**src/rtl/ws2812b_frame_feeder_if.sv**
```systemverilog
// Word handshake between the frame feeder (master) and the WS2812B serialiser (slave).
interface ws2812b_frame_feeder_if;
  logic        bitstream_available;
  logic [23:0] bitstream;
  logic        bitstream_read;

  modport master (
    output bitstream_available,
    output bitstream,
    input  bitstream_read
  );

  modport slave (
    input  bitstream_available,
    input  bitstream,
    output bitstream_read
  );
endinterface

```
**src/rtl/ws2812b_frame_feeder.sv**
```systemverilog
// Pixel memory plus frame walker: scales each RGB pixel by a frame-frozen brightness
// and presents it as a GRB word to the serialiser, then holds off for the latch period.
module ws2812b_frame_feeder #(
  parameter int NUM_LEDS     = 64,
  parameter int ADDR_WIDTH   = $clog2(NUM_LEDS),
  parameter int LATCH_CYCLES = 500,
  parameter int AUTO_REPEAT  = 0
) (
  input  logic                  clk,
  input  logic                  resetn,
  input  logic                  wr_en,
  input  logic [ADDR_WIDTH-1:0] wr_addr,
  input  logic [23:0]           wr_data,
  input  logic [7:0]            brightness,
  input  logic                  frame_start,
  output logic                  busy,
  output logic                  frame_done,
  output logic                  protocol_err,
  ws2812b_frame_feeder_if.master bs
);

  localparam int CNT_W = (LATCH_CYCLES > 1) ? $clog2(LATCH_CYCLES + 1) : 1;
  localparam logic [ADDR_WIDTH-1:0] LAST_IDX = ADDR_WIDTH'(NUM_LEDS - 1);
  localparam logic [ADDR_WIDTH:0]   NUM_EXT  = (ADDR_WIDTH + 1)'(NUM_LEDS);
  localparam logic [CNT_W-1:0]      LATCH_LD = CNT_W'(LATCH_CYCLES - 1);

  typedef enum logic [2:0] {IDLE, FETCH, SCALE, PRESENT, LATCH} state_t;

  function automatic logic [7:0] scale_ch(input logic [7:0] c, input logic [7:0] b);
    logic [8:0]  f;
    logic [15:0] p;
    f = {1'b0, b} + 9'd1;
    p = {8'd0, c} * {7'd0, f};
    return p[15:8];
  endfunction

  logic [23:0] mem [NUM_LEDS];

  state_t                state, state_d;
  logic [ADDR_WIDTH-1:0] index, index_d;
  logic                  pending, pending_d;
  logic [CNT_W-1:0]      cnt, cnt_d;
  logic [7:0]            bri_frame, bri_frame_d;
  logic                  done_d, perr_d;
  logic                  start_q, read_q;
  logic [23:0]           pix_p1;
  logic [23:0]           word_p2, word_d;
  logic                  vld_p2, vld_d;
  logic                  wr_in_range;

  assign wr_in_range = ({1'b0, wr_addr} < NUM_EXT);

  // Host write port and FETCH read; nonblocking read gives read-first on a same-address write
  always_ff @(posedge clk) begin
    if (wr_en && wr_in_range)
      mem[wr_addr] <= wr_data;
    if (state == FETCH)
      pix_p1 <= mem[index];
  end

  // Both handshake inputs are registered, so every decision lands one cycle after sampling
  always_ff @(posedge clk or negedge resetn) begin
    if (!resetn) begin
      start_q <= 1'b0;
      read_q  <= 1'b0;
    end else begin
      start_q <= frame_start;
      read_q  <= bs.bitstream_read;
    end
  end

  always_ff @(posedge clk or negedge resetn) begin
    if (!resetn) begin
      state        <= IDLE;
      index        <= '0;
      pending      <= 1'b0;
      cnt          <= '0;
      bri_frame    <= '0;
      word_p2      <= '0;
      vld_p2       <= 1'b0;
      frame_done   <= 1'b0;
      protocol_err <= 1'b0;
    end else begin
      state        <= state_d;
      index        <= index_d;
      pending      <= pending_d;
      cnt          <= cnt_d;
      bri_frame    <= bri_frame_d;
      word_p2      <= word_d;
      vld_p2       <= vld_d;
      frame_done   <= done_d;
      protocol_err <= perr_d;
    end
  end

  always_comb begin
    state_d     = state;
    index_d     = index;
    pending_d   = pending;
    cnt_d       = cnt;
    bri_frame_d = bri_frame;
    word_d      = word_p2;
    vld_d       = vld_p2;
    done_d      = 1'b0;
    perr_d      = protocol_err | (read_q && (state != PRESENT));

    // Requests during a frame collapse into a single follow-on frame
    if (start_q && (state != IDLE))
      pending_d = 1'b1;

    case (state)
      IDLE: begin
        if (start_q || pending || (AUTO_REPEAT != 0)) begin
          index_d     = '0;
          bri_frame_d = brightness;
          pending_d   = 1'b0;
          state_d     = FETCH;
        end
      end
      FETCH: state_d = SCALE;
      SCALE: begin
        word_d  = {scale_ch(pix_p1[15:8],  bri_frame),
                   scale_ch(pix_p1[23:16], bri_frame),
                   scale_ch(pix_p1[7:0],   bri_frame)};
        vld_d   = 1'b1;
        state_d = PRESENT;
      end
      PRESENT: begin
        if (read_q) begin
          vld_d = 1'b0;
          if (index == LAST_IDX) begin
            cnt_d   = LATCH_LD;
            state_d = LATCH;
          end else begin
            index_d = index + 1'b1;
            state_d = FETCH;
          end
        end
      end
      LATCH: begin
        if (cnt == '0) begin
          state_d = IDLE;
          done_d  = 1'b1;
        end else begin
          cnt_d = cnt - 1'b1;
        end
      end
      default: state_d = IDLE;
    endcase
  end

  assign busy                   = (state != IDLE);
  assign bs.bitstream_available = vld_p2;
  assign bs.bitstream           = word_p2;

endmodule

```
**src/flat_wrapper.sv**
```systemverilog
// flat-port wrapper written by rule: the top's interface ports become plain ports
module ws2812b_frame_feeder_flat 
#(
  parameter int NUM_LEDS     = 64,
  parameter int ADDR_WIDTH   = $clog2(NUM_LEDS),
  parameter int LATCH_CYCLES = 500,
  parameter int AUTO_REPEAT  = 0
)
  (clk, resetn, wr_en, wr_addr, wr_data, brightness, frame_start, busy, frame_done, protocol_err, bs_bitstream_available, bs_bitstream, bs_bitstream_read);
  ws2812b_frame_feeder_if bs_i ();
  input  logic clk;
  input  logic resetn;
  input  logic wr_en;
  input  logic [ADDR_WIDTH-1:0] wr_addr;
  input  logic [23:0] wr_data;
  input  logic [7:0] brightness;
  input  logic frame_start;
  output logic busy;
  output logic frame_done;
  output logic protocol_err;
  output wire logic [$bits(bs_i.bitstream_available)-1:0] bs_bitstream_available;
  output wire logic [$bits(bs_i.bitstream)-1:0] bs_bitstream;
  input wire logic [$bits(bs_i.bitstream_read)-1:0] bs_bitstream_read;
  assign bs_bitstream_available = bs_i.bitstream_available;
  assign bs_bitstream = bs_i.bitstream;
  assign bs_i.bitstream_read = bs_bitstream_read;
  ws2812b_frame_feeder #(.NUM_LEDS(NUM_LEDS), .ADDR_WIDTH(ADDR_WIDTH), .LATCH_CYCLES(LATCH_CYCLES), .AUTO_REPEAT(AUTO_REPEAT)) u_core (.clk(clk), .resetn(resetn), .wr_en(wr_en), .wr_addr(wr_addr), .wr_data(wr_data), .brightness(brightness), .frame_start(frame_start), .busy(busy), .frame_done(frame_done), .protocol_err(protocol_err), .bs(bs_i));
endmodule
```
**config.mk**
```make
export PLATFORM = ihp-sg13g2
export DESIGN_NAME = ws2812b_frame_feeder_flat
export DESIGN_NICKNAME = d
export VERILOG_FILES = /design/src/rtl/ws2812b_frame_feeder_if.sv /design/src/rtl/ws2812b_frame_feeder.sv /design/src/flat_wrapper.sv
export SDC_FILE = /design/constraint.sdc
export NUM_CORES = 2
export LEC_CHECK = 0
export ABC_AREA = 1
export BUFFER_PORTS_ARGS = -buffer_cell sg13g2_buf_2
export CORE_UTILIZATION = 39
export DETAILED_ROUTE_END_ITERATION = 8
export SYNTH_ARGS = -nofsm -noshare
export SYNTH_HDL_FRONTEND = slang
export SYNTH_SLANG_ARGS = --single-unit
```
**constraint.sdc**
```tcl
create_clock -name clk -period 3.7 [get_ports clk]
set_input_delay 0.74 -clock clk [delete_from_list [all_inputs] [get_ports clk]]
set_output_delay 0.74 -clock clk [all_outputs]
set_load 0.005 [all_outputs]
```
; ---- Yosys cells after proc, flatten, opt, wreduce, memory -nomap -nowiden
; Memories as Yosys holds them, arrays and structs flattened. A register that Yosys moved wholly into a read port is not among the register bits.
; Index checks and enable logic that the tools add are counted.
; Widths: inputs -> output; s select.
[word_totals]
reg_bits = 56
latch_bits = 0
ramBits = 1536
romBits = 0
in_bits = 43
elab_cells = 67
mem_count = 1
[memory_table]
columns = memory, depth, word_bits, read_ports, rd_ports_with_merged_regs, write_ports, line
row1 = u_core.mem, 64, 24, 1, 1, 1, ws2812b_frame_feeder.sv:37  ; logic [23:0] mem [NUM_LEDS];
[classes]
add_sub_neg = 3
multipliers = 3
div = 0
order_cmp = 0
eq_ne = 12
shift = 0
n_mux = 22
n_bitwise = 1
reduce_logical = 14
[ops]
columns = operator, count
row1 = $mul 8x9->16, 3
row2 = $mux 9, 3
row3 = $mux 6, 3
row4 = $pmux 9 s2, 1
row5 = $pmux 3 s5, 1
row6 = $mux 3, 4
row7 = $pmux 6 s2, 1
row8 = $add 8x1->9 const B, 1
row9 = $logic_not 9->1, 1
row10 = $sub 9x1->9 const B, 1
row11 = $mux 1, 8
row12 = $ne 2x1->1 const B, 4
row13 = $reduce_and 4->1, 2
row14 = $add 6x1->6 const B, 1
row15 = $eq 3x2->1 const B, 2
row16 = $eq 6x6->1 const B, 1
row17 = $reduce_bool 2->1, 3
row18 = $ne 2x2->1 const B, 2
row19 = $reduce_and 2->1, 2
row20 = $eq 3x1->1 const B, 1
row21 = $eq 3x3->1 const B, 1
row22 = $logic_not 3->1, 1
row23 = $ne 3x2->1 const B, 1
row24 = $reduce_and 3->1, 1
row25 = 5 further kinds, 6

; ---- Logic depth before layout (Yosys ltp)
[logic_depth]
word_depth = 5
depth_mapped = 37

; ---- Worst setup path after synthesis
; OpenSTA, ideal clock, no wires.
[synth_timing]
path_kind = register to register
start = reg u_core.bri_frame[1]
end = reg u_core.word_p2[6], in the netlist u_core.bs.bitstream[6]
setup_time_ps = 120
arrival_ps = 2524
required_time_ps = 3580
path_slack_ps = 1057
path_stages_with_launch = 29
n_path_buf = 5
synth_period_minus_slack_ps = 2643
cell_sequence = dfrbpq_1 buf_16 nand2_2 nor3_2 nand4_1 buf_2 inv_1 nand2_1 buf_2 nand2_2 buf_8 buf_8 nor2_1 xnor2_1 xnor2_1 xnor2_1 xnor2_1 xnor2_1 xnor2_1 xor2_1 nand2_2 nand2_2 nand3_1 nand2_2 nand2_2 nand3_1 nand3_1 nand3_1 nand2_1
[synth_between]
elab_chain_len = 2
[synth_lines]
columns = element, line
row1 = from (decl), ws2812b_frame_feeder.sv:43  ; logic [7:0] bri_frame, bri_frame_d;
row2 = from (signal assigned), ws2812b_frame_feeder.sv:88  ; bri_frame <= bri_frame_d;
row3 = $add 8x1->9, ws2812b_frame_feeder.sv:32  ; f = {1'b0, b} + 9'd1;
row4 = $mul 8x9->16, ws2812b_frame_feeder.sv:33  ; p = {8'd0, c} * {7'd0, f};
row5 = to (signal assigned), ws2812b_frame_feeder.sv:89  ; word_p2 <= word_d;
row6 = to (decl), ws2812b_frame_feeder.sv:47  ; logic [23:0] word_p2, word_d;
; No other way between the ends.
; A chain may end at the register's enable or synchronous reset.

; ---- Worst setup path after layout
[layout_timing]
start = reg u_core.bri_frame[0]
end = reg u_core.word_p2[22], in the netlist u_core.bs.bitstream[22]
; The elaborated chain is that of the path after synthesis.

==> summary.md <==
| Metric | Value |
|---|---|
| First-pass DRT Iterations | `5` |
| Post-DRT Antenna Nets | `0` |
| Sw Ratio | `29.52%` |
| Psw | `18.33 mW` |
| Slowest CP cell | `xor2_1` |
| Final setup viols | `0` |
| Max Root-Sink Buffers | `4` |
| H-tree depth | `5` |
| Initial Util | `39.18%` |
| Gates resized, CTS repair | `0` |
| Reg2reg start | `u_core.bri_frame[0]` |
| Post-synthesis sequential area ratio | `54.42%` |
| Worst setup path class | `register to register` |
| Vias in the first global route | `70620` |
| Final Hold Slack | `0.2844 ns` |
| Final HPWL DP | `289200 microns` |
| Design area | `172000 sq um` |
| Synthesis-stage register bit count | `1616` |
| Distinct cells, synth | `36` |
| Num tapcells | `0` |
| Crit path from | `u_core.bri_frame[0]` |
| Post-synth top flop | `dfrbpq_1` |
| Pwr Density | `361.1 nW/um^2` |
| Synth cell count leaders | `2122 x nand2_1, 1833 x o21ai_1, 1616 x dfrbpq_1` |
| Synth warn | `1` |
| Critical path data arrival time | `3.64 ns` |
| Outcome | `finished with violations` |
| Max Fclk | `304.7 MHz` |
| Clk slew on worst S/H paths | `0.03 ns` |
| Die Wd | `645.8 microns` |
| Most common cell in the synthesized netlist | `nand2_1` |
| Clock Power Share | `25.3%` |
| Hold Vio Cnt, Final | `0` |
| Average wire per standard cell | `32.31 microns` |
| Max Transition Viols Final | `0` |
| Metal4 wire length | `20960 microns` |
| Port bufs | `70` |
| Chip Height | `645.8 microns` |
| Reg2reg setup slack | `0.42 ns` |
| Hold Path Origin | `u_core.mem[2][7]` |
| Sequential share of power | `45.1%` |
| First-pass GRT wire length | `544400 microns` |
| Fin Setup TNS | `0 ns` |
| Total GRT Usage | `11.23%` |
| Placed cell area | `160100 sq um` |
| # fillers | `22010` |
| Reg2reg end | `u_core.bs.bitstream[22]` |
| RSZ-0062 raised after global routing | `false` |
| Pleak | `13300 nW` |
| Avg Synthesized Cell Area | `15.53 sq um` |
| Synthesis-to-layout area growth | `18.20%` |
| CTS Root Cell | `buf_16` |
| Post-CTS setup buffer count | `0` |
| Worst slew pin tran | `0.7820 ns` |
| Cell taking the most area after synthesis | `dfrbpq_1` |
| DRT Wirelength | `375400 microns` |
| Worst r2r path cells | `32` |
| Wire length on Metal2 | `181300 microns` |
| Max_cap viols | `0` |
| Failing checks | `max-fanout violations` |
| Pin count of the biggest net entering global routing | `17` |
| Area of the die | `417000 sq um` |
| Syn Inst Count | `9367` |
| Layout Skew | `0.03521 ns` |
| Max-fanout violation count | `1` |
| Via count of the routed design | `72510` |
| Worst skew pair latency | `0.47 ns` |
| Synthesized area | `145500 sq um` |
| Vias per cell | `6.240` |
| Post-CTS Hold Buffers | `0` |
| CORE AREA | `371300 sq um` |
| Metal3 WL | `171300 microns` |
| Largest stage delay, worst path | `0.34 ns` |
| Startpoint types | `register` |
| Antenna cell count | `0` |
| Final Cycle Share | `88.69%` |
| CP dominant cell by count | `nand2_1` |
| Drt initial violations | `5145` |
| HP Class | `register to register` |
| GPL Wtd Cong | `0.4945` |
| Post-route DRC | `0` |
| Cell Int Power | `43.75 mW` |
| CP Max Fanout | `8` |
| Io pins | `71` |
| Worst slew margin | `68.81%` |
| Critical Path RT | `4.06 ns` |
| Rows | `161` |
| Share of total power in combinational logic | `29.5%` |
| Synth area leaders | `dfrbpq_1 54%, o21ai_1 11%, nand2_1 11%, buf_1 4.5%, a21oi_1 3.5%` |
| Final min period | `3.282 ns` |
| Worst Setup EP | `u_core.bs.bitstream[22]` |
| Initial antenna violation count | `1` |
| CP Capture Type | `register` |
| Nets | `11650` |
| CTS tree | `done` |
| GRT overflow | `0` |
| Clock sink count | `1616` |
| Maximum VDD drop | `28.14 mV` |
| Cts bufs inserted | `251` |
| Share of cells above drive strength 1 | `4.527%` |
| Share of the synthesized area in the top cell type | `54.42%` |
## layer usage
metal	GRT usage, %	share of wire, %
Metal5	0.1400	0.51
Metal2	25.92	48
Metal3	18.83	46
Metal4	0.6131	5.6
## worst max-delay path, delay by kind of cell, from the launching register on
kind                   cells  cell delay (ns)
AO/OA/AOI/OAI              1             0.14
XOR/XNOR                   3             0.66
buffers and inverters      3             0.50
flip-flops                 1             0.21
AND/OR/NAND/NOR           25             1.65
## cells by family (layout without fill, tap and decap cells)
group	Yosys count	count (layout)	share of synthesized area, %
buffers and inverters	1302	1995	6.306
AO/OA/AOI/OAI	2767	2767	18.28
AND/OR/NAND/NOR	3462	3462	18.78
flip-flops	1616	1616	54.42
other	1	1560	0.004989
XOR/XNOR	211	211	2.105
multiplexers	8	8	0.09978
## final cells by class
class / instances / area [sq um] / area share [%]
sequential: 1616 / 79170 / 46.04
multi-input combinational: 6448 / 57130 / 33.23
clock buffer: 261 / 11840 / 6.885
tie: 1560 / 11320 / 6.584
timing repair buffer: 1367 / 10470 / 6.087
inverter: 367 / 2025 / 1.178
## flip-flops by register name (all words and copies together), names as in the netlist, 3 cells and up
| register | count |
|---|---|
| u_core.mem | 1536 |
| u_core.bs.bitstream | 24 |
| u_core.pix_p1 | 24 |
| u_core.cnt | 9 |
| u_core.bri_frame | 8 |
| u_core.index | 6 |
| u_core.state | 3 |
## metrics by stage
stage / cells / power [mW] / setup slack (ns) / utilization [%]
2_1_floorplan: 10930 / 40.78 / 1.057 / -
3_3_place_gp: 11360 / 45.98 / 0.4519 / 43.12
3_5_place_dp: 11360 / 46.24 / 0.4894 / 43.12
4_1_cts: 11620 / 61.86 / 0.4831 / 46.31
5_1_grt: 11620 / 64.82 / 0.09659 / 46.31
6_report: 11620 / 62.09 / 0.4185 / 46.31
## placed cells by master, fill, tap and decap left out
master    synthesis  routed
nand2_1        2122    2122
o21ai_1        1833    1833
dfrbpq_1       1616    1616
tiehi             1    1560
buf_1           899    1159
a21oi_1         554     554
nand3_1         443     443
inv_1           360     360
nor2_1          281     281
buf_16            3     261
nand2b_1        206     206
a221oi_1        198     198
buf_2            15     182
nor2b_1         155     155
a22oi_1         134     134
xnor2_1         117     117
nor3_1          109     109
xor2_1           94      94
a21o_1           47      47
nand2_2          37      37
nand4_1          31      31
buf_4             8      23
and2_1           21      21
nor4_1           18      18
nand3b_1         17      17
nor2_2           10      10
mux2_1            8       8
and3_1            7       7
inv_4             4       4
inv_2             3       3
buf_8            10       3
or2_1             2       2
nand2b_2          1       1
nor3_2            1       1
a21oi_2           1       1
or4_1             1       1
## how the worst min path moves through the flow
stage,cells past startpoint,to,slack [ns]
CTS,1,u_core.read_q,0.22
detailed placement,2,u_core.mem[39][1],0.28
floorplan,2,u_core.mem[0][7],0.27
finish,2,u_core.mem[2][7],0.28
global route,1,u_core.read_q,0.13
global placement,1,u_core.protocol_err,0.27
## power groups by stage
stage | clock network, mW | logic (mW) | registers, mW
final | 15.7 | 18.3 | 28.0
after global routing | 16.3 | 20.3 | 28.2
after CTS | 15.7 | 18.1 | 28.0
after detailed placement | 0 | 18.1 | 28.2
after global placement | 0 | 17.9 | 28.1
after floorplan | 0 | 13.0 | 27.7
(Power assumes the default switching activity.)
